This run uses the ASAP7 PDK with modified .lib files. The gates' delay, capacitance and power values were changed, so the results differ from those of the original ASAP7. The other PDK files (.lef, .gds, wire RC) are unchanged.

### config.mk
export PLATFORM = asap7
export DESIGN_NAME = ex_muldiv_ctrl_flat
export DESIGN_NICKNAME = d
export VERILOG_FILES = /design/src/rtl/riscv_md_pkg.sv /design/src/rtl/ex_muldiv_ctrl_if.sv /design/src/rtl/md_iter_dp.sv /design/src/rtl/ex_muldiv_ctrl.sv /design/src/flat_wrapper.sv
export SDC_FILE = /design/constraint.sdc
export NUM_CORES = 1
export LEC_CHECK = 0
export BUFFER_PORTS_ARGS = -buffer_cell BUFx2_ASAP7_75t_R
export CAP_MARGIN = 20
export CELL_PAD_IN_SITES_DETAIL_PLACEMENT = 2
export CELL_PAD_IN_SITES_GLOBAL_PLACEMENT = 2
export CORE_MARGIN = 2
export CORE_UTILIZATION = 46
export CORNER = WC
export CTS_BUF_LIST = BUFx8_ASAP7_75t_R
export DETAILED_ROUTE_END_ITERATION = 8
export GPL_TIMING_DRIVEN = 0
export PLACE_DENSITY_LB_ADDON = 0.08
export SLEW_MARGIN = 40
export SYNTH_ARGS = -nofsm -noshare
export SYNTH_HDL_FRONTEND = slang
export SYNTH_SLANG_ARGS = --single-unit
export WC_NLDM_LIB_FILES = /design/modified/asap7sc7p5t_AO_RVT_SS_nldm_211120.lib /design/modified/asap7sc7p5t_INVBUF_RVT_SS_nldm_220122.lib /design/modified/asap7sc7p5t_OA_RVT_SS_nldm_211120.lib /design/modified/asap7sc7p5t_SIMPLE_RVT_SS_nldm_211120.lib /design/modified/asap7sc7p5t_SEQ_RVT_SS_nldm_220123.lib
### constraint.sdc
# times in ps, capacitances in fF
create_clock -name clock -period 1153 [get_ports clock]
set_clock_uncertainty 15 [all_clocks]
set_input_delay 115.3 -clock clock [delete_from_list [all_inputs] [get_ports clock]]
set_output_delay 115.3 -clock clock [all_outputs]
set_load 5 [all_outputs]
### src/rtl/riscv_md_pkg.sv
// Shared encodings and constants for the RV32M multiply/divide sequencer.
// The EX_MULDIV_FAST_MUL_EN macro (single-cycle multiply) is consumed by the modules that import this package.
package riscv_md_pkg;

   localparam int          MD_XLEN   = 32;
   localparam int          MD_ITER   = 32;
   localparam logic [31:0] DIV0_QUOT = 32'hFFFF_FFFF;

   typedef enum logic [2:0] {
      MD_MUL    = 3'b000,
      MD_MULH   = 3'b001,
      MD_MULHSU = 3'b010,
      MD_MULHU  = 3'b011,
      MD_DIV    = 3'b100,
      MD_DIVU   = 3'b101,
      MD_REM    = 3'b110,
      MD_REMU   = 3'b111
   } md_op_e;

   typedef enum logic [1:0] {
      ST_IDLE = 2'b00,
      ST_RUN  = 2'b01,
      ST_DONE = 2'b10
   } md_state_e;

   // rs1 is treated as two's complement for these ops
   function automatic logic md_a_signed(input logic [2:0] f3);
      logic s;
      case (f3)
         MD_MULH, MD_MULHSU, MD_DIV, MD_REM: s = 1'b1;
         default:                            s = 1'b0;
      endcase
      return s;
   endfunction

   function automatic logic md_b_signed(input logic [2:0] f3);
      logic s;
      case (f3)
         MD_MULH, MD_DIV, MD_REM: s = 1'b1;
         default:                 s = 1'b0;
      endcase
      return s;
   endfunction

endpackage

### src/rtl/ex_muldiv_ctrl_if.sv
// Pipeline-side handshake between the EX stage and the multiply/divide sequencer.
// Shared by builds with and without EX_MULDIV_FAST_MUL_EN.
interface ex_muldiv_ctrl_if;
   import riscv_md_pkg::*;

   logic               ex_valid;
   logic               is_md;
   logic [2:0]         funct3;
   logic [MD_XLEN-1:0] op_a;
   logic [MD_XLEN-1:0] op_b;
   logic               ex_flush;
   logic               stall_req;
   logic               md_done;
   logic [MD_XLEN-1:0] md_result;
   logic               busy;

   modport master (
      output ex_valid, is_md, funct3, op_a, op_b, ex_flush,
      input  stall_req, md_done, md_result, busy
   );

   modport slave (
      input  ex_valid, is_md, funct3, op_a, op_b, ex_flush,
      output stall_req, md_done, md_result, busy
   );

endinterface

### src/rtl/md_iter_dp.sv
// Radix-2 shift-add multiply / restoring divide datapath with final sign fix.
// With EX_MULDIV_FAST_MUL_EN defined, multiplies load the full product at start.
module md_iter_dp
   import riscv_md_pkg::*;
#(
   parameter int XLEN = MD_XLEN,
   parameter int ITER = MD_ITER
) (
   input  logic            clock,
   input  logic            reset_n,
   input  logic            start,
   input  logic            step,
   input  logic            abort,
   input  logic [2:0]      funct3,
   input  logic [XLEN-1:0] op_a,
   input  logic [XLEN-1:0] op_b,
   output logic            cnt_last,
   output logic [XLEN-1:0] result
);

   localparam int              CW     = $clog2(ITER);
   localparam logic [XLEN-1:0] ZERO_X = {XLEN{1'b0}};
   localparam logic [XLEN-1:0] ONES_X = {XLEN{1'b1}};
   localparam logic [XLEN-1:0] MIN_X  = {1'b1, {(XLEN-1){1'b0}}};

   logic [XLEN-1:0]   a_raw_q;
   logic [XLEN-1:0]   opb_q;
   logic [2*XLEN-1:0] acc_q;
   logic [CW-1:0]     cnt_q;
   logic [2:0]        f3_q;
   logic              neg_q;
   logic              rneg_q;
   logic              div0_q;
   logic              ovf_q;

   logic              a_neg_s;
   logic              b_neg_s;
   logic              div0_s;
   logic              ovf_s;
   logic [XLEN-1:0]   abs_a_s;
   logic [XLEN-1:0]   abs_b_s;
   logic [XLEN:0]     sum_s;
   logic [XLEN:0]     shl_s;
   logic [XLEN:0]     diff_s;
   logic [2*XLEN-1:0] mul_nxt_s;
   logic [2*XLEN-1:0] div_nxt_s;
   logic [2*XLEN-1:0] acc_nxt_s;
   logic [2*XLEN-1:0] prod_fix_s;
   logic [XLEN-1:0]   quot_s;
   logic [XLEN-1:0]   rem_s;

   assign a_neg_s = md_a_signed(funct3) & op_a[XLEN-1];
   assign b_neg_s = md_b_signed(funct3) & op_b[XLEN-1];
   assign abs_a_s = a_neg_s ? (ZERO_X - op_a) : op_a;
   assign abs_b_s = b_neg_s ? (ZERO_X - op_b) : op_b;
   assign div0_s  = funct3[2] && (op_b == ZERO_X);
   assign ovf_s   = ((funct3 == MD_DIV) || (funct3 == MD_REM)) &&
                    (op_a == MIN_X) && (op_b == ONES_X);
   assign cnt_last = (cnt_q == CW'(ITER - 1));

`ifdef EX_MULDIV_FAST_MUL_EN
   logic signed [2*XLEN-1:0] fa_s;
   logic signed [2*XLEN-1:0] fb_s;
   logic signed [2*XLEN-1:0] fprod_s;

   // 33x33 signed product: the 33rd bit is the op's sign extension of each operand
   assign fa_s    = {{XLEN{md_a_signed(funct3) & op_a[XLEN-1]}}, op_a};
   assign fb_s    = {{XLEN{md_b_signed(funct3) & op_b[XLEN-1]}}, op_b};
   assign fprod_s = fa_s * fb_s;
`endif

   // One iteration: acc holds {partial product hi, multiplier} or {remainder, dividend/quotient}
   always_comb begin
      sum_s     = {1'b0, acc_q[2*XLEN-1:XLEN]} + (acc_q[0] ? {1'b0, opb_q} : {1'b0, ZERO_X});
      mul_nxt_s = {sum_s, acc_q[XLEN-1:1]};
      shl_s     = {acc_q[2*XLEN-1:XLEN], acc_q[XLEN-1]};
      diff_s    = shl_s - {1'b0, opb_q};
      if (!diff_s[XLEN]) begin
         div_nxt_s = {diff_s[XLEN-1:0], acc_q[XLEN-2:0], 1'b1};
      end else begin
         div_nxt_s = {shl_s[XLEN-1:0], acc_q[XLEN-2:0], 1'b0};
      end
      acc_nxt_s = f3_q[2] ? div_nxt_s : mul_nxt_s;
   end

   // Operand capture, iteration counter and accumulator
   always_ff @(posedge clock or negedge reset_n) begin
      if (!reset_n) begin
         a_raw_q <= ZERO_X;
         opb_q   <= ZERO_X;
         acc_q   <= {(2*XLEN){1'b0}};
         cnt_q   <= {CW{1'b0}};
         f3_q    <= 3'b000;
         neg_q   <= 1'b0;
         rneg_q  <= 1'b0;
         div0_q  <= 1'b0;
         ovf_q   <= 1'b0;
      end else if (abort) begin
         cnt_q <= {CW{1'b0}};
      end else if (start) begin
         a_raw_q <= op_a;
         opb_q   <= abs_b_s;
         f3_q    <= funct3;
         cnt_q   <= {CW{1'b0}};
         rneg_q  <= a_neg_s;
         div0_q  <= div0_s;
         ovf_q   <= ovf_s;
`ifdef EX_MULDIV_FAST_MUL_EN
         if (!funct3[2]) begin
            acc_q <= fprod_s;
            neg_q <= 1'b0;
         end else begin
            acc_q <= {ZERO_X, abs_a_s};
            neg_q <= a_neg_s ^ b_neg_s;
         end
`else
         acc_q <= {ZERO_X, abs_a_s};
         neg_q <= a_neg_s ^ b_neg_s;
`endif
      end else if (step) begin
         acc_q <= acc_nxt_s;
         cnt_q <= cnt_q + CW'(1);
      end
   end

   // Final select; special cases override the iterated quotient/remainder
   always_comb begin
      prod_fix_s = neg_q ? ({(2*XLEN){1'b0}} - acc_q) : acc_q;
      if (div0_q) begin
         quot_s = DIV0_QUOT;
         rem_s  = a_raw_q;
      end else if (ovf_q) begin
         quot_s = MIN_X;
         rem_s  = ZERO_X;
      end else begin
         quot_s = neg_q  ? (ZERO_X - acc_q[XLEN-1:0])      : acc_q[XLEN-1:0];
         rem_s  = rneg_q ? (ZERO_X - acc_q[2*XLEN-1:XLEN]) : acc_q[2*XLEN-1:XLEN];
      end
      case (f3_q)
         MD_MUL:                      result = prod_fix_s[XLEN-1:0];
         MD_MULH, MD_MULHSU, MD_MULHU: result = prod_fix_s[2*XLEN-1:XLEN];
         MD_DIV, MD_DIVU:             result = quot_s;
         MD_REM, MD_REMU:             result = rem_s;
         default:                     result = ZERO_X;
      endcase
   end

endmodule

### src/rtl/ex_muldiv_ctrl.sv
// EX-stage sequencer for RV32M ops: stalls the front end, steps md_iter_dp, emits a one-cycle result.
// Define EX_MULDIV_FAST_MUL_EN to finish multiplies in the accept cycle (IDLE -> DONE).
module ex_muldiv_ctrl
   import riscv_md_pkg::*;
#(
   parameter int XLEN = MD_XLEN,
   parameter int ITER = MD_ITER
) (
   input logic              clock,
   input logic              reset_n,
   ex_muldiv_ctrl_if.slave  md_if
);

   md_state_e       state_q;
   md_state_e       state_d;
   logic            busy_q;
   logic            start_s;
   logic            step_s;
   logic            done_s;
   logic            cnt_last_s;
   logic [XLEN-1:0] dp_result_s;

   assign start_s = (state_q == ST_IDLE) && md_if.ex_valid && md_if.is_md && !md_if.ex_flush;
   assign step_s  = (state_q == ST_RUN) && !md_if.ex_flush;
   assign done_s  = (state_q == ST_DONE) && !md_if.ex_flush;

   assign md_if.stall_req = md_if.ex_valid && md_if.is_md && !md_if.ex_flush &&
                            ((state_q == ST_IDLE) || (state_q == ST_RUN));
   assign md_if.md_done   = done_s;
   assign md_if.md_result = done_s ? dp_result_s : {XLEN{1'b0}};
   assign md_if.busy      = busy_q;

   // Next state: flush wins over start and over completion
   always_comb begin
      state_d = state_q;
      case (state_q)
         ST_IDLE: begin
            if (md_if.ex_flush) begin
               state_d = ST_IDLE;
            end else if (start_s) begin
`ifdef EX_MULDIV_FAST_MUL_EN
               state_d = md_if.funct3[2] ? ST_RUN : ST_DONE;
`else
               state_d = ST_RUN;
`endif
            end else begin
               state_d = ST_IDLE;
            end
         end
         ST_RUN: begin
            if (md_if.ex_flush) begin
               state_d = ST_IDLE;
            end else if (cnt_last_s) begin
               state_d = ST_DONE;
            end else begin
               state_d = ST_RUN;
            end
         end
         ST_DONE: state_d = ST_IDLE;
         default: state_d = ST_IDLE;
      endcase
   end

   // State register with registered busy flag
   always_ff @(posedge clock or negedge reset_n) begin
      if (!reset_n) begin
         state_q <= ST_IDLE;
         busy_q  <= 1'b0;
      end else begin
         state_q <= state_d;
         busy_q  <= (state_d != ST_IDLE);
      end
   end

   md_iter_dp #(
      .XLEN (XLEN),
      .ITER (ITER)
   ) u_dp (
      .clock    (clock),
      .reset_n  (reset_n),
      .start    (start_s),
      .step     (step_s),
      .abort    (md_if.ex_flush),
      .funct3   (md_if.funct3),
      .op_a     (md_if.op_a),
      .op_b     (md_if.op_b),
      .cnt_last (cnt_last_s),
      .result   (dp_result_s)
   );

endmodule
### src/flat_wrapper.sv
// flat-port wrapper written by rule: the top's interface ports become plain ports
module ex_muldiv_ctrl_flat import riscv_md_pkg::*;
#(
   parameter int XLEN = MD_XLEN,
   parameter int ITER = MD_ITER
)
  (clock, reset_n, md_if_ex_valid, md_if_is_md, md_if_funct3, md_if_op_a, md_if_op_b, md_if_ex_flush, md_if_stall_req, md_if_md_done, md_if_md_result, md_if_busy);
  ex_muldiv_ctrl_if md_if_i ();
  input logic clock;
  input logic reset_n;
  input wire logic [$bits(md_if_i.ex_valid)-1:0] md_if_ex_valid;
  input wire logic [$bits(md_if_i.is_md)-1:0] md_if_is_md;
  input wire logic [$bits(md_if_i.funct3)-1:0] md_if_funct3;
  input wire logic [$bits(md_if_i.op_a)-1:0] md_if_op_a;
  input wire logic [$bits(md_if_i.op_b)-1:0] md_if_op_b;
  input wire logic [$bits(md_if_i.ex_flush)-1:0] md_if_ex_flush;
  output wire logic [$bits(md_if_i.stall_req)-1:0] md_if_stall_req;
  output wire logic [$bits(md_if_i.md_done)-1:0] md_if_md_done;
  output wire logic [$bits(md_if_i.md_result)-1:0] md_if_md_result;
  output wire logic [$bits(md_if_i.busy)-1:0] md_if_busy;
  assign md_if_i.ex_valid = md_if_ex_valid;
  assign md_if_i.is_md = md_if_is_md;
  assign md_if_i.funct3 = md_if_funct3;
  assign md_if_i.op_a = md_if_op_a;
  assign md_if_i.op_b = md_if_op_b;
  assign md_if_i.ex_flush = md_if_ex_flush;
  assign md_if_stall_req = md_if_i.stall_req;
  assign md_if_md_done = md_if_i.md_done;
  assign md_if_md_result = md_if_i.md_result;
  assign md_if_busy = md_if_i.busy;
  ex_muldiv_ctrl #(.XLEN(XLEN), .ITER(ITER)) u_core (.clock(clock), .reset_n(reset_n), .md_if(md_if_i));
endmodule
### asap7_excerpts/config.mk
# From asap7/config.mk (excerpt)
# A value set with ?= is a default, which the design's own settings replace.
export DONT_USE_CELLS          = *x1p*_ASAP7* *xp*_ASAP7*
export DONT_USE_CELLS          += SDF* ICG*
export IO_PLACER_H             ?= M4
export IO_PLACER_V             ?= M5
export PLACE_DENSITY ?= 0.60
export MIN_ROUTING_LAYER       ?= M2
export MIN_CLK_ROUTING_LAYER   ?= M4
export MAX_ROUTING_LAYER       ?= M7
### asap7_excerpts/tech.lef
# From asap7/lef/asap7_tech_1x_201209.lef (excerpt)
LAYER M1
  TYPE ROUTING ;
  DIRECTION VERTICAL ;
  PITCH 0.036 ;
  WIDTH 0.018 ;
END M1
LAYER M2
  TYPE ROUTING ;
  DIRECTION HORIZONTAL ;
  WIDTH 0.018 ;
  PITCH 0.045 0.036 ;
END M2
LAYER M3
  TYPE ROUTING ;
  DIRECTION VERTICAL ;
  PITCH 0.036 ;
  WIDTH 0.018 ;
END M3
LAYER M4
  TYPE ROUTING ;
  DIRECTION HORIZONTAL ;
  PITCH 0.048 ;
  WIDTH 0.024 ;
END M4
LAYER M5
  TYPE ROUTING ;
  DIRECTION VERTICAL ;
  PITCH 0.048 ;
  WIDTH 0.024 ;
END M5
LAYER M6
  TYPE ROUTING ;
  DIRECTION HORIZONTAL ;
  PITCH 0.064 ;
  WIDTH 0.032 ;
END M6
LAYER M7
  TYPE ROUTING ;
  DIRECTION VERTICAL ;
  PITCH 0.064 ;
  WIDTH 0.032 ;
  TYPE ROUTING ;
  DIRECTION VERTICAL ;
END M7
# From asap7/lef/asap7sc7p5t_28_R_1x_220121a.lef (excerpt)
SITE asap7sc7p5t
  CLASS CORE ;
  SIZE 0.054 BY 0.270 ;
END asap7sc7p5t
### asap7_excerpts/setRC.tcl
# From asap7/setRC.tcl (excerpt)
# kohm/um and fF/um, for estimates until the routed wires are extracted.
set_layer_rc -layer M2 -resistance 4.62311E-02 -capacitance 1.84542E-01
set_layer_rc -layer M3 -resistance 3.63251E-02 -capacitance 1.53955E-01
set_layer_rc -layer M4 -resistance 2.03083E-02 -capacitance 1.89434E-01
set_layer_rc -layer M5 -resistance 1.93005E-02 -capacitance 1.71593E-01
set_layer_rc -layer M6 -resistance 1.18619E-02 -capacitance 1.76146E-01
set_layer_rc -layer M7 -resistance 1.25311E-02 -capacitance 1.47030E-01
set_wire_rc -signal -resistance 3.23151E-02 -capacitance 1.73323E-01
set_wire_rc -clock -resistance 5.13971E-02 -capacitance 1.44549E-01
### asap7_excerpts/modified/cells.lib
/* Modified .lib (not the original ASAP7 values) */
/* An excerpt, not the whole library; the values are the modified ones that the flow read. Cells:
   for some kinds of gate, the type with the most total area after synthesis of run 1. It also
   covers part of the worst setup path after synthesis of run 1. Some of that path's arcs have their
   delay table, with only the index points near the path's slews and loads. Of an arc's conditions,
   only those that set its delay on the path are kept. The other tables are samples, cut to their
   first index points. Units and nominal conditions, the same in each file, are given once. Other
   cells, attributes and tables are omitted. */
/* /design/modified/asap7sc7p5t_AO_RVT_SS_nldm_211120.lib (modified) */
library (asap7sc7p5t_AO_RVT_SS_nldm_211120) {
  delay_model : table_lookup;
  capacitive_load_unit (1,ff);
  leakage_power_unit : "1pW";
  time_unit : "1ps";
  voltage_unit : "1V";
  input_threshold_pct_fall : 50;
  input_threshold_pct_rise : 50;
  nom_voltage : 0.63;
  output_threshold_pct_fall : 50;
  output_threshold_pct_rise : 50;
  slew_lower_threshold_pct_fall : 10;
  slew_lower_threshold_pct_rise : 10;
  slew_upper_threshold_pct_fall : 90;
  slew_upper_threshold_pct_rise : 90;
  lu_table_template (delay_template_7x7_x1) {
    variable_1 : input_net_transition;
    variable_2 : total_output_net_capacitance;
  }
  power_lut_template (power_template_7x7_x1) {
    variable_1 : input_transition_time;
    variable_2 : total_output_net_capacitance;
  }
  cell (AO21x1_ASAP7_75t_R) {
    area : 0.08748;
    leakage_power () {
      value : 957.342;
    }
    pin (Y) {
      direction : output;
      function : "(A1 * A2) + (B)";
      internal_power () {
        related_pin : "B";
        when : "(!A1 * !A2)";
        rise_power (power_template_7x7_x1) {
          index_1 ("5, 10");
          index_2 ("0.72, 1.44, 2.88");
          values ( \
            "0.118897, 0.122797, 0.125778", \
            "0.115453, 0.119504, 0.122767" \
          );
        }
      }
    }
    pin (A1) {
      direction : input;
      capacitance : 0.473346;
    }
    pin (A2) {
      direction : input;
      capacitance : 0.485992;
    }
    pin (B) {
      direction : input;
      capacitance : 0.48681;
    }
  }
  cell (AO32x1_ASAP7_75t_R) {
    area : 0.11664;
    pin (Y) {
      direction : output;
      function : "(A1 * A2 * A3) + (B1 * B2)";
      timing () {
        related_pin : "B1";
        timing_sense : positive_unate;
        timing_type : combinational;
        when : "(A1 * A2 * !A3 * B2)";
        cell_fall (delay_template_7x7_x1) {
          index_1 ("5, 10, 20");
          index_2 ("0.72, 1.44");
          values ( \
            "46.6485, 52.4184", \
            "47.9533, 53.7452", \
            "50.8942, 56.6986" \
          );
        }
      }
    }
    pin (A1) {
      direction : input;
      capacitance : 0.42962;
    }
    pin (A2) {
      direction : input;
      capacitance : 0.352226;
    }
    pin (A3) {
      direction : input;
      capacitance : 0.396662;
    }
    pin (B1) {
      direction : input;
      capacitance : 0.382161;
    }
    pin (B2) {
      direction : input;
      capacitance : 0.343246;
    }
  }
}
/* /design/modified/asap7sc7p5t_INVBUF_RVT_SS_nldm_220122.lib (modified) */
library (asap7sc7p5t_INVBUF_RVT_SS_nldm_211120) {
  lu_table_template (delay_template_7x7_x1) {
    variable_1 : input_net_transition;
    variable_2 : total_output_net_capacitance;
  }
  cell (BUFx2_ASAP7_75t_R) {
    area : 0.0729;
    leakage_power () {
      value : 980.668;
    }
    pin (Y) {
      direction : output;
      function : "A";
      timing () {
        related_pin : "A";
        timing_sense : positive_unate;
        timing_type : combinational;
        cell_fall (delay_template_7x7_x1) {
          index_1 ("10, 20, 40, 80");
          index_2 ("1.44, 2.88, 5.76, 11.52");
          values ( \
            "19.0724, 22.0834, 27.2254, 36.635", \
            "21.423, 24.4445, 29.5797, 39.006", \
            "25.993, 29.0196, 34.1343, 43.4628", \
            "33.206, 36.4332, 41.7447, 51.2222" \
          );
        }
      }
    }
    pin (A) {
      direction : input;
      capacitance : 0.541955;
    }
  }
  cell (INVx1_ASAP7_75t_R) {
    area : 0.04374;
    leakage_power () {
      value : 388.937;
    }
    pin (Y) {
      direction : output;
      function : "!A";
      timing () {
        related_pin : "A";
        timing_sense : negative_unate;
        timing_type : combinational;
        cell_rise (delay_template_7x7_x1) {
          index_1 ("5, 10");
          index_2 ("0.72, 1.44");
          values ( \
            "10.9296, 16.0856", \
            "12.8761, 18.0676" \
          );
        }
      }
    }
    pin (A) {
      direction : input;
      capacitance : 0.625067;
    }
  }
}
/* /design/modified/asap7sc7p5t_OA_RVT_SS_nldm_211120.lib (modified) */
library (asap7sc7p5t_OA_RVT_SS_nldm_211120) {
  lu_table_template (delay_template_7x7_x1) {
    variable_1 : input_net_transition;
    variable_2 : total_output_net_capacitance;
  }
  cell (OA21x2_ASAP7_75t_R) {
    area : 0.10206;
    leakage_power () {
      value : 1871.76;
    }
    pin (Y) {
      direction : output;
      function : "(A1 * B) + (A2 * B)";
      timing () {
        related_pin : "A1";
        timing_sense : positive_unate;
        timing_type : combinational;
        cell_fall (delay_template_7x7_x1) {
          index_1 ("10, 20, 40, 80");
          index_2 ("1.44, 2.88");
          values ( \
            "28.5705, 32.5921", \
            "30.3147, 34.3483", \
            "33.9218, 37.9289", \
            "39.7784, 44.0127" \
          );
        }
      }
    }
    pin (A1) {
      direction : input;
      capacitance : 0.554045;
    }
    pin (A2) {
      direction : input;
      capacitance : 0.586358;
    }
    pin (B) {
      direction : input;
      capacitance : 0.574137;
    }
  }
}
/* /design/modified/asap7sc7p5t_SIMPLE_RVT_SS_nldm_211120.lib (modified) */
library (asap7sc7p5t_SIMPLE_RVT_SS_nldm_211120) {
  lu_table_template (delay_template_7x7_x1) {
    variable_1 : input_net_transition;
    variable_2 : total_output_net_capacitance;
  }
  power_lut_template (power_template_7x7_x1) {
    variable_1 : input_transition_time;
    variable_2 : total_output_net_capacitance;
  }
  cell (AND2x2_ASAP7_75t_R) {
    area : 0.08748;
    leakage_power () {
      value : 2416.55;
    }
    pin (Y) {
      direction : output;
      function : "(A * B)";
      timing () {
        related_pin : "A";
        timing_sense : positive_unate;
        timing_type : combinational;
        cell_rise (delay_template_7x7_x1) {
          index_1 ("5, 10");
          index_2 ("1.44, 2.88");
          values ( \
            "20.6821, 24.8291", \
            "21.7243, 25.8692" \
          );
        }
      }
    }
    pin (A) {
      direction : input;
      capacitance : 0.384847;
    }
    pin (B) {
      direction : input;
      capacitance : 0.421734;
    }
  }
  cell (FAx1_ASAP7_75t_R) {
    area : 0.20412;
    pin (CON) {
      direction : output;
      function : "(!A * !B) + (!A * !CI) + (!B * !CI)";
      timing () {
        related_pin : "B";
        timing_sense : negative_unate;
        timing_type : combinational;
        when : "(!A * CI)";
        cell_rise (delay_template_7x7_x1) {
          index_1 ("5, 10, 20, 40");
          index_2 ("2.88, 5.76");
          values ( \
            "41.0082, 66.2938", \
            "41.8771, 67.1992", \
            "44.0099, 69.2788", \
            "47.9617, 73.3801" \
          );
        }
      }
    }
    pin (SN) {
      direction : output;
      function : "(A * B * !CI) + (A * !B * CI) + (!A * B * CI) + (!A * !B * !CI)";
    }
    pin (A) {
      direction : input;
      capacitance : 1.88319;
    }
    pin (B) {
      direction : input;
      capacitance : 2.06054;
    }
    pin (CI) {
      direction : input;
      capacitance : 1.56363;
    }
  }
  cell (MAJx2_ASAP7_75t_R) {
    area : 0.13122;
    leakage_power () {
      value : 2798.28;
    }
    pin (Y) {
      direction : output;
      function : "(A * B) + (A * C) + (B * C)";
    }
    pin (A) {
      direction : input;
      capacitance : 0.622586;
    }
    pin (B) {
      direction : input;
      capacitance : 1.17178;
    }
    pin (C) {
      direction : input;
      capacitance : 0.988536;
    }
  }
  cell (NAND2x1_ASAP7_75t_R) {
    area : 0.08748;
    leakage_power () {
      value : 703.731;
    }
    pin (Y) {
      direction : output;
      function : "(!A) + (!B)";
      timing () {
        related_pin : "B";
        timing_sense : negative_unate;
        timing_type : combinational;
        cell_fall (delay_template_7x7_x1) {
          index_1 ("80, 160");
          index_2 ("0.72, 1.44");
          values ( \
            "18.7229, 24.4592", \
            "23.5495, 31.5664" \
          );
        }
      }
    }
    pin (A) {
      direction : input;
      capacitance : 0.786164;
    }
    pin (B) {
      direction : input;
      capacitance : 0.785777;
    }
  }
  cell (NOR2x1_ASAP7_75t_R) {
    area : 0.08748;
    leakage_power () {
      value : 1190.23;
    }
    pin (Y) {
      direction : output;
      function : "(!A * !B)";
      timing () {
        related_pin : "A";
        timing_sense : negative_unate;
        timing_type : combinational;
        cell_rise (delay_template_7x7_x1) {
          index_1 ("5, 10");
          index_2 ("0.72, 1.44, 2.88");
          values ( \
            "9.62184, 12.8304, 19.1775", \
            "10.748, 13.9804, 20.3536" \
          );
        }
      }
    }
    pin (A) {
      direction : input;
      capacitance : 0.770968;
    }
    pin (B) {
      direction : input;
      capacitance : 0.783636;
    }
  }
  cell (OR3x1_ASAP7_75t_R) {
    area : 0.08748;
    leakage_power () {
      value : 913.322;
    }
    pin (Y) {
      direction : output;
      function : "(A) + (B) + (C)";
      timing () {
        related_pin : "C";
        timing_sense : positive_unate;
        timing_type : combinational;
        cell_fall (delay_template_7x7_x1) {
          index_1 ("20, 40, 80");
          index_2 ("0.72, 1.44");
          values ( \
            "37.0318, 41.4486", \
            "39.9692, 44.3807", \
            "44.6893, 49.2734" \
          );
        }
      }
    }
    pin (A) {
      direction : input;
      capacitance : 0.488769;
    }
    pin (B) {
      direction : input;
      capacitance : 0.454704;
    }
    pin (C) {
      direction : input;
      capacitance : 0.455167;
    }
  }
  cell (TIEHIx1_ASAP7_75t_R) {
    area : 0.04374;
    leakage_power () {
      value : 0.801249;
    }
    pin (H) {
      direction : output;
      function : "1";
    }
  }
  cell (XNOR2x2_ASAP7_75t_R) {
    area : 0.16038;
    leakage_power () {
      value : 2459.97;
    }
    pin (Y) {
      direction : output;
      function : "(A * B) + (!A * !B)";
      timing () {
        related_pin : "A";
        timing_sense : positive_unate;
        timing_type : combinational;
        when : "B";
        cell_fall (delay_template_7x7_x1) {
          index_1 ("10, 20");
          index_2 ("1.44, 2.88");
          values ( \
            "30.7375, 34.811", \
            "32.5345, 36.6261" \
          );
        }
      }
      internal_power () {
        related_pin : "B";
        when : "!A";
        rise_power (power_template_7x7_x1) {
          index_1 ("5, 10, 20");
          index_2 ("1.44, 2.88");
          values ( \
            "0.67938, 0.689073", \
            "0.673164, 0.682652", \
            "0.667031, 0.676575" \
          );
        }
      }
    }
    pin (A) {
      direction : input;
      capacitance : 1.00143;
    }
    pin (B) {
      direction : input;
      capacitance : 0.953258;
    }
  }
}
/* /design/modified/asap7sc7p5t_SEQ_RVT_SS_nldm_220123.lib (modified) */
library (asap7sc7p5t_SEQ_RVT_SS_nldm_220123) {
  lu_table_template (delay_template_7x7) {
    variable_1 : input_net_transition;
    variable_2 : total_output_net_capacitance;
  }
  power_lut_template (passive_power_template_7x1) {
    variable_1 : input_transition_time;
  }
  cell (DFFASRHQNx1_ASAP7_75t_R) {
    area : 0.37908;
    leakage_power () {
      value : 2162.37;
    }
    pin (QN) {
      direction : output;
      function : "IQN";
      timing () {
        related_pin : "CLK";
        timing_sense : non_unate;
        timing_type : rising_edge;
        cell_fall (delay_template_7x7) {
          index_1 ("5, 10");
          index_2 ("1.44, 2.88, 5.76");
          values ( \
            "93.2863, 108.05, 129.422", \
            "95.2137, 109.98, 131.337" \
          );
        }
      }
    }
    pin (CLK) {
      direction : input;
      capacitance : 0.499079;
      internal_power () {
        when : "(!D * !RESETN * !SETN * !QN)";
        rise_power (passive_power_template_7x1) {
          index_1 ("5, 10");
          values ( \
            "0.360856, 0.358183" \
          );
        }
      }
    }
    pin (D) {
      direction : input;
      capacitance : 0.606983;
    }
    pin (RESETN) {
      direction : input;
      capacitance : 0.809629;
    }
    pin (SETN) {
      direction : input;
      capacitance : 1.18037;
    }
    ff (IQN,IQNN) {
      clear : "!SETN";
      clocked_on : "CLK";
      next_state : "!D";
      preset : "!RESETN";
    }
  }
}
Results with the modified .lib:
# ---- Cells and area after synthesis of run 1, for the excerpt's cell types
# cell_type n area_um2
set synth_cell_usage {}
lappend synth_cell_usage {DFFASRHQNx1 143 54.208}
lappend synth_cell_usage {XNOR2x2 227 36.406}
lappend synth_cell_usage {AO21x1 254 22.220}
lappend synth_cell_usage {AND2x2 168 14.697}
lappend synth_cell_usage {BUFx2 190 13.851}
lappend synth_cell_usage {OA21x2 118 12.043}
lappend synth_cell_usage {NOR2x1 105 9.185}
lappend synth_cell_usage {NAND2x1 77 6.736}
lappend synth_cell_usage {OR3x1 68 5.949}
lappend synth_cell_usage {MAJx2 33 4.330}
lappend synth_cell_usage {INVx1 84 3.674}
lappend synth_cell_usage {AO32x1 27 3.149}
lappend synth_cell_usage {FAx1 2 0.408}
lappend synth_cell_usage {TIEHIx1 1 0.044}
lappend synth_cell_usage {{other types (27)} 613 76.472}
lappend synth_cell_usage {total 2110 263.373}

# ---- Slew, load and delay along the worst setup path after synthesis of run 1
# OpenSTA, ideal clock, no wires.
dict set report synth_launch {
  path_kind {reg-to-reg}
  launch_clk_at_ps 0.0
}
# cell_type pins edges input_slew_ps fanout output_load_fF arc_delay_ps t_out_ps
set synth_path_arcs {}
lappend synth_path_arcs {DFFASRHQNx1 CLK->QN rise->fall 0.0 7 3.33 109.5 109.5}
lappend synth_path_arcs {BUFx2 A->Y fall->fall 66.9 10 4.92 37.7 147.2}
lappend synth_path_arcs {BUFx2 A->Y fall->fall 21.4 10 6.26 30.7 177.9}
lappend synth_path_arcs {BUFx2 A->Y fall->fall 24.6 10 5.87 30.8 208.8}
lappend synth_path_arcs {BUFx2 A->Y fall->fall 23.5 10 5.86 30.5 239.3}
lappend synth_path_arcs {BUFx2 A->Y fall->fall 23.4 10 7.03 32.4 271.7}
lappend synth_path_arcs {BUFx2 A->Y fall->fall 27.1 10 7.24 33.6 305.3}
lappend synth_path_arcs {OR3x1 C->Y fall->fall 27.8 1 0.54 37.1 342.4}
lappend synth_path_arcs {BUFx2 A->Y fall->fall 14.4 2 2.49 22.3 364.7}
lappend synth_path_arcs {FAx1 B->CON fall->rise 13.0 4 3.95 51.9 416.6}
lappend synth_path_arcs {NAND2x1 B->Y rise->fall 99.0 1 0.99 22.2 438.8}
lappend synth_path_arcs {MAJx2 C->Y fall->fall 26.7 1 0.50 30.2 469.0}
lappend synth_path_arcs {OA22x2 B1->Y fall->fall 9.9 3 2.47 34.1 503.1}
lappend synth_path_arcs {OA22x2 A1->Y fall->fall 18.2 5 3.21 36.2 539.3}
lappend synth_path_arcs {OA21x2 A1->Y fall->fall 20.9 3 2.14 32.4 571.7}
lappend synth_path_arcs {OA21x2 A2->Y fall->fall 16.2 2 1.59 30.2 601.9}
lappend synth_path_arcs {XNOR2x2 A->Y fall->fall 14.1 1 0.38 28.5 630.4}
lappend synth_path_arcs {AO32x1 B1->Y fall->fall 10.0 1 0.41 45.5 675.9}
lappend synth_path_arcs {AO221x1 C->Y fall->fall 17.3 1 0.54 50.6 726.4}
lappend synth_path_arcs {BUFx2 A->Y fall->fall 19.8 1 0.60 19.6 746.1}
dict set report synth_capture {
  arrival_time_ps 746.1
  t_required_ps 1127.4
  slack_ps 381.3
}

Results with the modified .lib:
==> impl_metrics.yaml, run 1 <==
status:
  status: "finished, final reports clean"
layout:
  final_common_cell: "BUFx2"
  synthToLayoutAreaGrowth_pct: 9.60
  most-common-layout-cells: "BUFx2, AO21x1, XNOR2x2"
  fillers: 4020
  antennaDiodeCount: 0
  fin_nets: 2454
  final_cells: 2568
  drive_above_1_share: 0.454
  design_area_um2: 289
worst_setup_path:
  cpLargestDelayFamily: "buffers and inverters"
  cp-end-kind: "register"
  setup.worst_path.class: "register to register"
  critPathSlowestCell: "DFFASRHQNx1"
  cp_common_cell: "BUFx2"
  cp_cell_sequence: "BUFx2 -> BUFx2 -> BUFx2 -> BUFx2 -> BUFx2 -> BUFx2 -> OR3x1 -> BUFx2 -> FAx1 -> NAND2x1 -> MAJx2 -> OA22x2 -> OA22x2 -> OA21x2 -> OA21x2 -> XNOR2x2 -> AO32x1 -> AO221x1 -> BUFx2"
  crit_arrival_ps: 976
  slowest_delay_ps: 146
  reg2reg_from: "u_core.u_dp.acc_q[0]"
  cp-startpoint: "u_core.u_dp.acc_q[0]"
  crit_fanout: 10
  path_buf_inv: 8
  start_kind: "register"
  worst-endpoint-required_ps: 1194
power_and_ir_drop:
  p_leak_nw: 2320
  p_switching_mw: 0.510
  peakVddDrop_mv: 1.26
  pwr-share-clk: 0.093
  p_comb_frac: 0.702
  swShare: 0.346
  pwr-share-seq: 0.205
  powerDensity_nw_per_um2: 5100
  intPower_mw: 0.960
sta:
  tightest_slew_ps: 191
  clock.fmax_mhz: 1070
  tns_ps: 0
  worst_slack_ps: 218
  min_period_over_period: 0.811
  hold_viol_final: 0
  fin_crit_ps: 935
  maxSlewHeadroom: 0.403
  slew_viol_final: 0
  rsz0062_at_grt: "no"
  setup_viol: 0
global_routing:
  grt_max_degree: 45
  track_usage: 0.153
  grt_pass1_wl_mm: 14.1
  grt_pass1_vias: 21100
  grt-ovfl-total: 0
clocking:
  htreeDepth: 4
  cts_num_sinks: 143
  clkLatencyLatePin_ps: 67
  tritoncts: "done"
  postCtsHoldBufs: 0
  cts_buffers: 17
  cts-root-to-sink-buffers: 2
  cts_setup_buffers: 0
  clk_pin_slew_worst_paths_ps: 20
  cts_resized: 0
  clock-root-buffer: "BUFx8"
drt:
  m2_length_mm: 3.71
  route.detailed.drc: 0
  wl_m3_mm: 4.77
  ant_nets: 0
  wl_mm: 10.2
  route.m4.wl_mm: 1.51
  drt-initial-drc-count: 790
  drtPass1Iterations: 6
  vias: 24200
  viasPerCell: 9.42
  post_drt_wl_per_cell_um: 3.97
placed_design:
  dp_cells: 2537
  placed_cell_area_um2: 284
  post-place-ws_ps: 245
  place.gp.congestion: 0.654
  hpwlAfterDp_mm: 8.17
  portBuffers: 106
floorplan:
  start_util: 0.464
  core-area_um2: 567
  die_h_um: 27.9
  io_pins: 107
  rows: 88
  die_w_um: 27.9
  dieArea_um2: 780
synth:
  postSynthCellCount: 2110
  ys_warn_count: 1
  yosys.cell_types.count: 41
  ys_ff_latch: 143
  post_synth.cell_area_avg_um2: 0.125
  yosysSeqAreaShare: 0.206
  synthesis.area_um2: 263
run:
  max_cap_viol_count: 0
worst_hold_path:
  hp-class: "input port to async pin"
[state kept, by name, summed over array words and instances (netlist names)]
| signal | cells |
|---|---|
| u_core.md_if.busy | 1 |
| u_core.u_dp.div0_q | 1 |
| u_core.u_dp.cnt_q | 5 |
| u_core.state_q | 2 |
| u_core.u_dp.ovf_q | 1 |
| u_core.u_dp.acc_q | 64 |
| u_core.u_dp.f3_q | 3 |
| u_core.u_dp.a_raw_q | 32 |
| u_core.u_dp.opb_q | 32 |
| u_core.u_dp.neg_q | 1 |
| u_core.u_dp.rneg_q | 1 |
[synth_stat cells]
master       instances  area, um^2
AO21x1             254        22.2
XNOR2x2            227        36.4
BUFx2              190        13.9
AND2x2             168        14.7
DFFASRHQNx1        143        54.2
OA21x2             118        12.0
NOR2x1             105        9.19
INVx1               84        3.67
AND3x1              79        6.91
NAND2x1             77        6.74
OR3x1               68        5.95
AO221x1             60        8.75
OA211x2             60        7.00
AOI21x1             57        6.65
XOR2x2              50        8.02
OR2x2               45        3.94
MAJx2               33        4.33
OR4x1               33        3.37
OAI22x1             32        4.67
AND4x1              30        3.06
OAI21x1             28        3.27
AO32x1              27        3.15
AND5x1              26        3.03
AO22x1              20        2.62
OR5x1               19        2.22
AO222x2             10        1.75
AO211x2              9        2.10
NAND3x1              9        1.44
AO31x2               8        1.87
AO33x2               6       0.875
AOI211x1             6        1.05
OA22x2               6       0.875
INVx2                4       0.233
OA31x2               4       0.875
NOR3x1               3       0.481
OA33x2               3       0.437
BUFx3                2       0.175
FAx1                 2       0.408
OA221x2              2       0.467
OA222x2              2       0.350
TIEHIx1              1      0.0437
[power by group through the flow]
stage                     clock, mW  combinational (mW)  sequential [mW]
after floorplan                   0               0.881            0.289
after global placement            0                1.00            0.302
after detailed placement          0                1.02            0.303
after CTS                     0.137                1.02            0.300
after global routing          0.141                1.05            0.303
final                         0.137                1.03            0.302
[metrics by stage]
| stage | utilization | power [mW] | hold slack [ps] |
|---|---|---|---|
| finish | 0.509 | 1.47 | 26.2 |
| global route | 0.509 | 1.50 | 20.3 |
| CTS | 0.509 | 1.46 | 23.6 |
| detailed placement | 0.500 | 1.32 | 69.6 |
| global placement | 0.498 | 1.31 | 67.2 |
| floorplan | - | 1.17 | 63.1 |
[area by class of cell]
class	count	area (um^2)	area share
multi-input combinational	1686	191	0.662
sequential	143	54.2	0.188
buffer	192	14.0	0.0486
timing repair buffer	109	9.03	0.0313
tie	143	6.25	0.0217
tap	176	5.13	0.0178
inverter	88	3.91	0.0135
clock buffer	17	2.97	0.0103
clock inverter	14	1.95	0.00677
[kinds of logic (layout without fill, tap and decap cells)]
group	count (synthesis)	in the layout	synth area share
compound gates	712	712	0.308
xor+xnor	277	277	0.169
fa+ha+maj	35	35	0.0180
buf+inv	280	420	0.0681
flops	143	143	0.206
other cells	1	143	0.000166
simple gates	662	662	0.232
[worst paths after layout]
path	to	depth (start not counted)	slack, ps
setup / recovery	u_core.u_dp.acc_q[51]	19	218
hold / removal	u_core.u_dp.acc_q[47]	1	26
setup reg to reg	u_core.u_dp.acc_q[51]	19	218
hold reg to reg	u_core.u_dp.a_raw_q[20]	1	70
max in group asynchronous	u_core.u_dp.f3_q[2]	3	964
min in group clock	u_core.u_dp.a_raw_q[28]	3	59
[layer usage]
layer | up-vias | track usage | share of wire
M1 | 8003 | - | -
M2 | 13900 | 0.358 | 0.36
M3 | 2075 | 0.302 | 0.47
M4 | 188 | 0.0638 | 0.15
M5 | 4 | 0.0229 | 0.018
M6 | 0 | 0 | 0.0013
M7 | - | 0 | 0
Power figures use the tool's default switching activity.
==> run 2: changes to the inputs <==
--- a/config.mk
+++ b/config.mk
@@ -5,12 +5,13 @@
 export SDC_FILE = /design/constraint.sdc
 export NUM_CORES = 1
 export LEC_CHECK = 0
+export ABC_AREA = 1
 export BUFFER_PORTS_ARGS = -buffer_cell BUFx2_ASAP7_75t_R
 export CAP_MARGIN = 20
 export CELL_PAD_IN_SITES_DETAIL_PLACEMENT = 2
 export CELL_PAD_IN_SITES_GLOBAL_PLACEMENT = 2
 export CORE_MARGIN = 2
-export CORE_UTILIZATION = 46
+export CORE_UTILIZATION = 37
 export CORNER = WC
 export CTS_BUF_LIST = BUFx8_ASAP7_75t_R
 export DETAILED_ROUTE_END_ITERATION = 8
==> constraint.sdc (replaced) <==
# times in ps, capacitances in fF
create_clock -name clock -period 813 [get_ports clock]
set_clock_uncertainty 15 [all_clocks]
set_input_delay 81.3 -clock clock [delete_from_list [all_inputs] [get_ports clock]]
set_output_delay 81.3 -clock clock [all_outputs]
set_load 5 [all_outputs]
Results with the modified .lib:
==> impl_metrics.yaml, run 2 <==
power_and_ir_drop:
  p_comb_frac: 0.730
  powerDensity_nw_per_um2: 6680
  peakVddDrop_mv: 2.45
  swShare: 0.427
  pwr-share-seq: 0.180
  intPower_mw: 1.31
  pwr-share-clk: 0.090
  p_switching_mw: 0.976
  p_leak_nw: 2770
  power_mw: 2.29
global_routing:
  grt_max_degree: 51
  grt-ovfl-total: 0
  grt_pass1_wl_mm: 17.1
  track_usage: 0.131
  grt_pass1_vias: 25100
sta:
  min_period_over_period: 0.893
  tightest_slew_ps: 190
  rsz0062_at_grt: "no"
  fin_crit_ps: 726
  slew_viol_final: 0
  tns_ps: 0
  maxSlewHeadroom: 0.406
  worst_slack_ps: 86.9
  setup_viol: 0
  clock.fmax_mhz: 1380
  hold_viol_final: 0
worst_setup_path:
  start_kind: "register"
  cpLargestDelayFamily: "simple AND/OR/NAND/NOR gates"
  crit_fanout: 10
  crit_arrival_ps: 739
  cp-end-kind: "register"
  setup.worst_path.class: "register to register"
  worst-endpoint-required_ps: 826
  cp-startpoint: "u_core.u_dp.acc_q[31]"
  critPathSlowestCell: "DFFASRHQNx1"
  path_buf_inv: 3
  cp_cell_sequence: "INVx1 -> NOR2x1 -> FAx1 -> INVx1 -> NOR2x1 -> OAI21x1 -> NOR2x1 -> NOR2x2 -> NOR2x1 -> NOR2x2 -> NOR2x2 -> NOR2x2 -> NOR2x2 -> NOR2x2 -> BUFx4f -> NOR2x1 -> NOR3x1 -> NOR2x1 -> OAI21x1"
  reg2reg_from: "u_core.u_dp.acc_q[31]"
  slowest_delay_ps: 147
floorplan:
  start_util: 0.374
  die_w_um: 33.1
  dieArea_um2: 1090
  io_pins: 107
  die_h_um: 33.1
  core-area_um2: 838
  rows: 107
clocking:
  clk_pin_slew_worst_paths_ps: 21
  clkLatencyLatePin_ps: 74
  cts_num_sinks: 143
  cts_resized: 0
  cts_buffers: 17
  tritoncts: "done"
  clock-root-buffer: "BUFx8"
  cts_setup_buffers: 0
  cts-root-to-sink-buffers: 2
  htreeDepth: 4
drt:
  viasPerCell: 7.76
  post_drt_wl_per_cell_um: 3.58
  topRoutingLayerUsed: "M7"
  wl_mm: 12.3
  m2_length_mm: 4.61
  route.detailed.drc: 0
  drt-initial-drc-count: 327
  vias: 26600
  wl_m3_mm: 6.67
  drtPass1Iterations: 3
  route.m4.wl_um: 640
  ant_nets: 0
layout:
  largest_register: "u_core.u_dp.acc_q"
  antennaDiodeCount: 0
  largest_register_ffs: 64
  synthToLayoutAreaGrowth_pct: 9.37
  fin_nets: 3218
  largestRegisters: "u_core.u_dp.acc_q: 64 flops, u_core.u_dp.a_raw_q: 32 flops, u_core.u_dp.opb_q: 32 flops"
  drive_above_1_share: 0.246
  final_cells: 3425
  final_common_cell: "NOR2x1"
  most-common-layout-cells: "NOR2x1, NAND2x1, INVx1"
synth:
  synthArstFlopShare: 1.00
  post_synth.cell_area_avg_um2: 0.109
  synth.most_common_cell: "NOR2x1"
  synth-main-ff-cell: "DFFASRHQNx1"
  ys_warn_count: 1
  yosysTopAreaCell: "NOR2x1"
  synthesis.area_um2: 313
  synthTopCellsByArea: "NOR2x1, DFFASRHQNx1, OAI21x1, NAND2x1, XOR2x2"
  postSynthCellCount: 2871
  yosysSeqAreaShare: 0.173
  synth_commonest_cells: "NOR2x1, NAND2x1, INVx1, OAI21x1, AND2x2"
  yosys.cell_types.count: 44
  synth_top_cell_area_share: 0.185
  ys_ff_latch: 143
worst_hold_path:
  hp-class: "input port to register"
  hp-start: "md_if_op_a[13]"
placed_design:
  post-place-ws_ps: 100
  place.gp.congestion: 0.653
  portBuffers: 106
  dp_cells: 3390
  hpwlAfterDp_mm: 10.5
status:
  status: "finished, final reports clean"
run:
  max_cap_viol_count: 0
-- run 2: changes by cell type in the layout (fill, tap and decap cells not counted), moves of 56 or more --
cell     before  now
XNOR2x2     227   33
XOR2x2       50  116
INVx1        84  291
AO21x1      254  124
NAND2x1      77  329
OAI21x1      28  269
NOR3x1        3   59
BUFx2       295  206
NOR2x1      105  662
-- run 2: layout make-up --
type,count,area (um^2)
Inverter,309,13.8
Fill cell,5767,495
Tap cell,268,7.81
Tie cell,143,6.25
Multi-Input combinational cell,2290,235
Timing Repair Buffer,112,9.39
Clock buffer,18,3.15
Sequential cell,143,54.2
Buffer,128,10.2
Clock inverter,14,2.73
-- run 2: through the flow --
stage,hold slack (ps),util,cell area [um^2]
after floorplan,36.9,-,319
after global placement,69.4,0.400,335
after detailed placement,70.1,0.401,336
after CTS,14.5,0.408,342
after global routing,13.5,0.409,342
final,19.0,0.409,342
-- run 2: worst paths after layout --
check                      slack [ps]                      end  depth (start not counted)
max                                87    u_core.u_dp.acc_q[57]                         19
min                                19    u_core.u_dp.acc_q[13]                          3
max reg2reg                        87    u_core.u_dp.acc_q[57]                         19
min reg2reg                        70  u_core.u_dp.a_raw_q[27]                          1
max in group asynchronous         632    u_core.u_dp.opb_q[25]                          4
min in group asynchronous          23    u_core.u_dp.acc_q[36]                          3
-- run 2: power groups by stage --
stage               Sequential [mW]  Clock (mW)  Combinational, mW
CTS                           0.411       0.208               1.66
global placement              0.416           0               1.64
floorplan                     0.395           0               1.42
detailed placement            0.416           0               1.65
global route                  0.415       0.214               1.72
finish                        0.412       0.206               1.67
-- run 2: what timing repair did --
action	in CTS	in global routing
endpoints found under the setup margin	0	0
hold buffers	1	0
hold endpoints to repair	4	0
-- run 2: cell families (layout without fill, tap and decap cells) --
kind of cell / count (synthesis) / after routing / synth area share
AO/OA/AOI/OAI: 623 / 623 / 0.219
XOR/XNOR: 158 / 158 / 0.0814
adder cells (fa/ha/maj): 10 / 10 / 0.00466
buffers and inverters: 437 / 581 / 0.0766
flip-flops: 143 / 143 / 0.173
other: 1 / 143 / 0.000140
AND/OR/NAND/NOR: 1499 / 1499 / 0.445
-- run 2: metal layers --
layer  GRT usage  vias up
M1             -     9662
M2         0.275    15700
M3         0.304     1058
M4        0.0198      165
M5        0.0284        2
M6             0        2
M7      0.000857        -
-- run 2: worst register-to-register path: stages, from the launching register on --
cell and delay [ps]:
DFFASRHQNx1 147, INVx1 84, NOR2x1 46, FAx1 29, INVx1 39, NOR2x1 22
OAI21x1 23, NOR2x1 18, NOR2x2 18, NOR2x1 17, NOR2x2 19, NOR2x2 22
NOR2x2 16, NOR2x2 28, NOR2x2 40, BUFx4f 36, NOR2x1 17, NOR3x1 16
NOR2x1 14, OAI21x1 17
==> run 3: changes to the inputs <==
--- a/config.mk
+++ b/config.mk
@@ -8,10 +8,10 @@
 export ABC_AREA = 1
 export BUFFER_PORTS_ARGS = -buffer_cell BUFx2_ASAP7_75t_R
 export CAP_MARGIN = 20
-export CELL_PAD_IN_SITES_DETAIL_PLACEMENT = 2
-export CELL_PAD_IN_SITES_GLOBAL_PLACEMENT = 2
+export CELL_PAD_IN_SITES_DETAIL_PLACEMENT = 0
+export CELL_PAD_IN_SITES_GLOBAL_PLACEMENT = 1
 export CORE_MARGIN = 2
-export CORE_UTILIZATION = 37
+export CORE_UTILIZATION = 45
 export CORNER = WC
 export CTS_BUF_LIST = BUFx8_ASAP7_75t_R
 export DETAILED_ROUTE_END_ITERATION = 8
Results with the modified .lib:
==> impl_metrics.yaml, run 3 (synthesized netlist as in run 2, its figures left out) <==
status:
  status: "finished, final reports clean"
layout:
  largest_register: "u_core.u_dp.acc_q"
  fin_nets: 3217
  multiInputGateArea_um2: 235
  regArea_um2: 54.2
  drive_above_1_share: 0.245
  largestRegisters: "u_core.u_dp.acc_q: 64 flops, u_core.u_dp.a_raw_q: 32 flops, u_core.u_dp.opb_q: 32 flops"
  design_area_um2: 341
  synthToLayoutAreaGrowth_pct: 8.79
  final_common_cell: "NOR2x1"
  fillers: 4054
  most-common-layout-cells: "NOR2x1, NAND2x1, INVx1"
  antennaDiodeCount: 0
  largest_register_ffs: 64
drt:
  route.detailed.drc: 0
  post_drt_wl_per_cell_um: 3.22
  drtPass1Iterations: 4
  wl_m3_mm: 5.73
  ant_nets: 0
  topRoutingLayerUsed: "M7"
  drt-initial-drc-count: 405
  route.m4.wl_um: 968
  viasPerCell: 7.86
  wl_mm: 10.9
  m2_length_mm: 3.83
  vias: 26700
floorplan:
  die_h_um: 30.4
  die_w_um: 30.4
  rows: 97
  core-area_um2: 689
  io_pins: 107
  dieArea_um2: 923
  start_util: 0.454
clocking:
  clkLatencyLatePin_ps: 67
  cts_setup_buffers: 0
  cts_buffers: 17
  postCtsHoldBufs: 1
  clock-root-buffer: "BUFx8"
  tritoncts: "done"
  cts_num_sinks: 143
  cts_resized: 0
  clk_pin_slew_worst_paths_ps: 19
  htreeDepth: 4
  cts-root-to-sink-buffers: 2
worst_setup_path:
  reg2reg_depth: 18
  crit_arrival_ps: 611
  r2r-end: "u_core.u_dp.acc_q[32]"
  r2r_slack_ps: 110
  crit_fanout: 6
  start_kind: "register"
  reg2reg_from: "u_core.u_dp.acc_q[31]"
  cp-end-kind: "output pin"
  setup.worst_path.class: "register to output pin"
  worst-endpoint-required_ps: 717
sta:
  hold_viol_final: 0
  tightest_slew_ps: 185
  fin_crit_ps: 707
  slew_viol_final: 0
  maxSlewHeadroom: 0.422
  min_period_over_period: 0.870
  setup_viol: 0
  rsz0062_at_grt: "no"
  clock.fmax_mhz: 1410
  tns_ps: 0
power_and_ir_drop:
  powerDensity_nw_per_um2: 6660
  peakVddDrop_mv: 2.36
  p_leak_nw: 2760
placed_design:
  placed_cell_area_um2: 335
  portBuffers: 106
  hpwlAfterDp_mm: 9.20
  place.gp.congestion: 0.686
run:
  max_cap_viol_count: 0
global_routing:
  track_usage: 0.138
  grt-ovfl-total: 0
  grt_max_degree: 52
  grt_pass1_vias: 23500
  grt_pass1_wl_mm: 15.2
worst_hold_path:
  hp-class: "input port to async pin"
-- run 3: changes by cell type in the layout (fill, tap and decap cells not counted), sizes merged --
cell     delta
CKINVDC     -3
INV         +2
-- run 3: where the power goes --
group          internal, mW  switching [mW]  total, mW
Sequential            0.345          0.0645      0.410
Combinational         0.845           0.807       1.65
Clock                 0.121          0.0826      0.204
Total                  1.31           0.954       2.27
-- run 3: through the flow --
stage               hold slack, ps  total power [mW]  std cells  setup WS (ps)   util
floorplan                     36.9              1.81       3013            253      -
detailed placement            69.4              2.04       3364            121  0.486
CTS                           7.24              2.25       3397            116  0.494
global route                  2.81              2.32       3399           87.4  0.494
finish                        7.17              2.27       3399            106  0.494
global placement              69.2              2.03       3362            124  0.485
-- run 3: how the worst max path moves through the flow --
stage | start | end | slack (ps) | depth (start not counted)
after floorplan | u_core.u_dp.acc_q[31] | u_core.u_dp.acc_q[32] | 253 | 18
after global placement | u_core.u_dp.acc_q[31] | u_core.u_dp.acc_q[61] | 124 | 19
after detailed placement | u_core.u_dp.acc_q[31] | u_core.u_dp.acc_q[61] | 121 | 19
after CTS | u_core.u_dp.acc_q[1] | md_if_md_result[27] | 116 | 15
after global routing | u_core.u_dp.acc_q[31] | u_core.u_dp.acc_q[61] | 87 | 19
final | u_core.u_dp.acc_q[1] | md_if_md_result[19] | 106 | 13
-- run 3: area by class of cell --
cell class                      instances  area share
Multi-Input combinational cell       2290       0.689
Sequential cell                       143       0.159
Inverter                              309      0.0405
Buffer                                128      0.0300
Timing Repair Buffer                  111      0.0263
Tap cell                              243      0.0208
Tie cell                              143      0.0184
Clock buffer                           19     0.00976
Clock inverter                         13     0.00557
-- run 3: layer usage --
metal  track usage  up-vias
M5          0.0362        2
M6        0.000260        2
M3           0.305     1753
M7         0.00198        -
M4          0.0329      253
M2           0.288    15000
M1               -     9656
-- run 3: worst max-delay path: stages (launching register included) --
cell,delay [ps]
DFFASRHQNx1,137
AND3x1,40
NAND2x1,22
NOR2x1,29
NAND2x1,32
NOR2x1,31
NAND2x1,36
NOR2x1,28
AOI21x1,52
NOR2x1,22
XOR2x2,38
NOR2x1,11
OA21x2,32
BUFx2,27
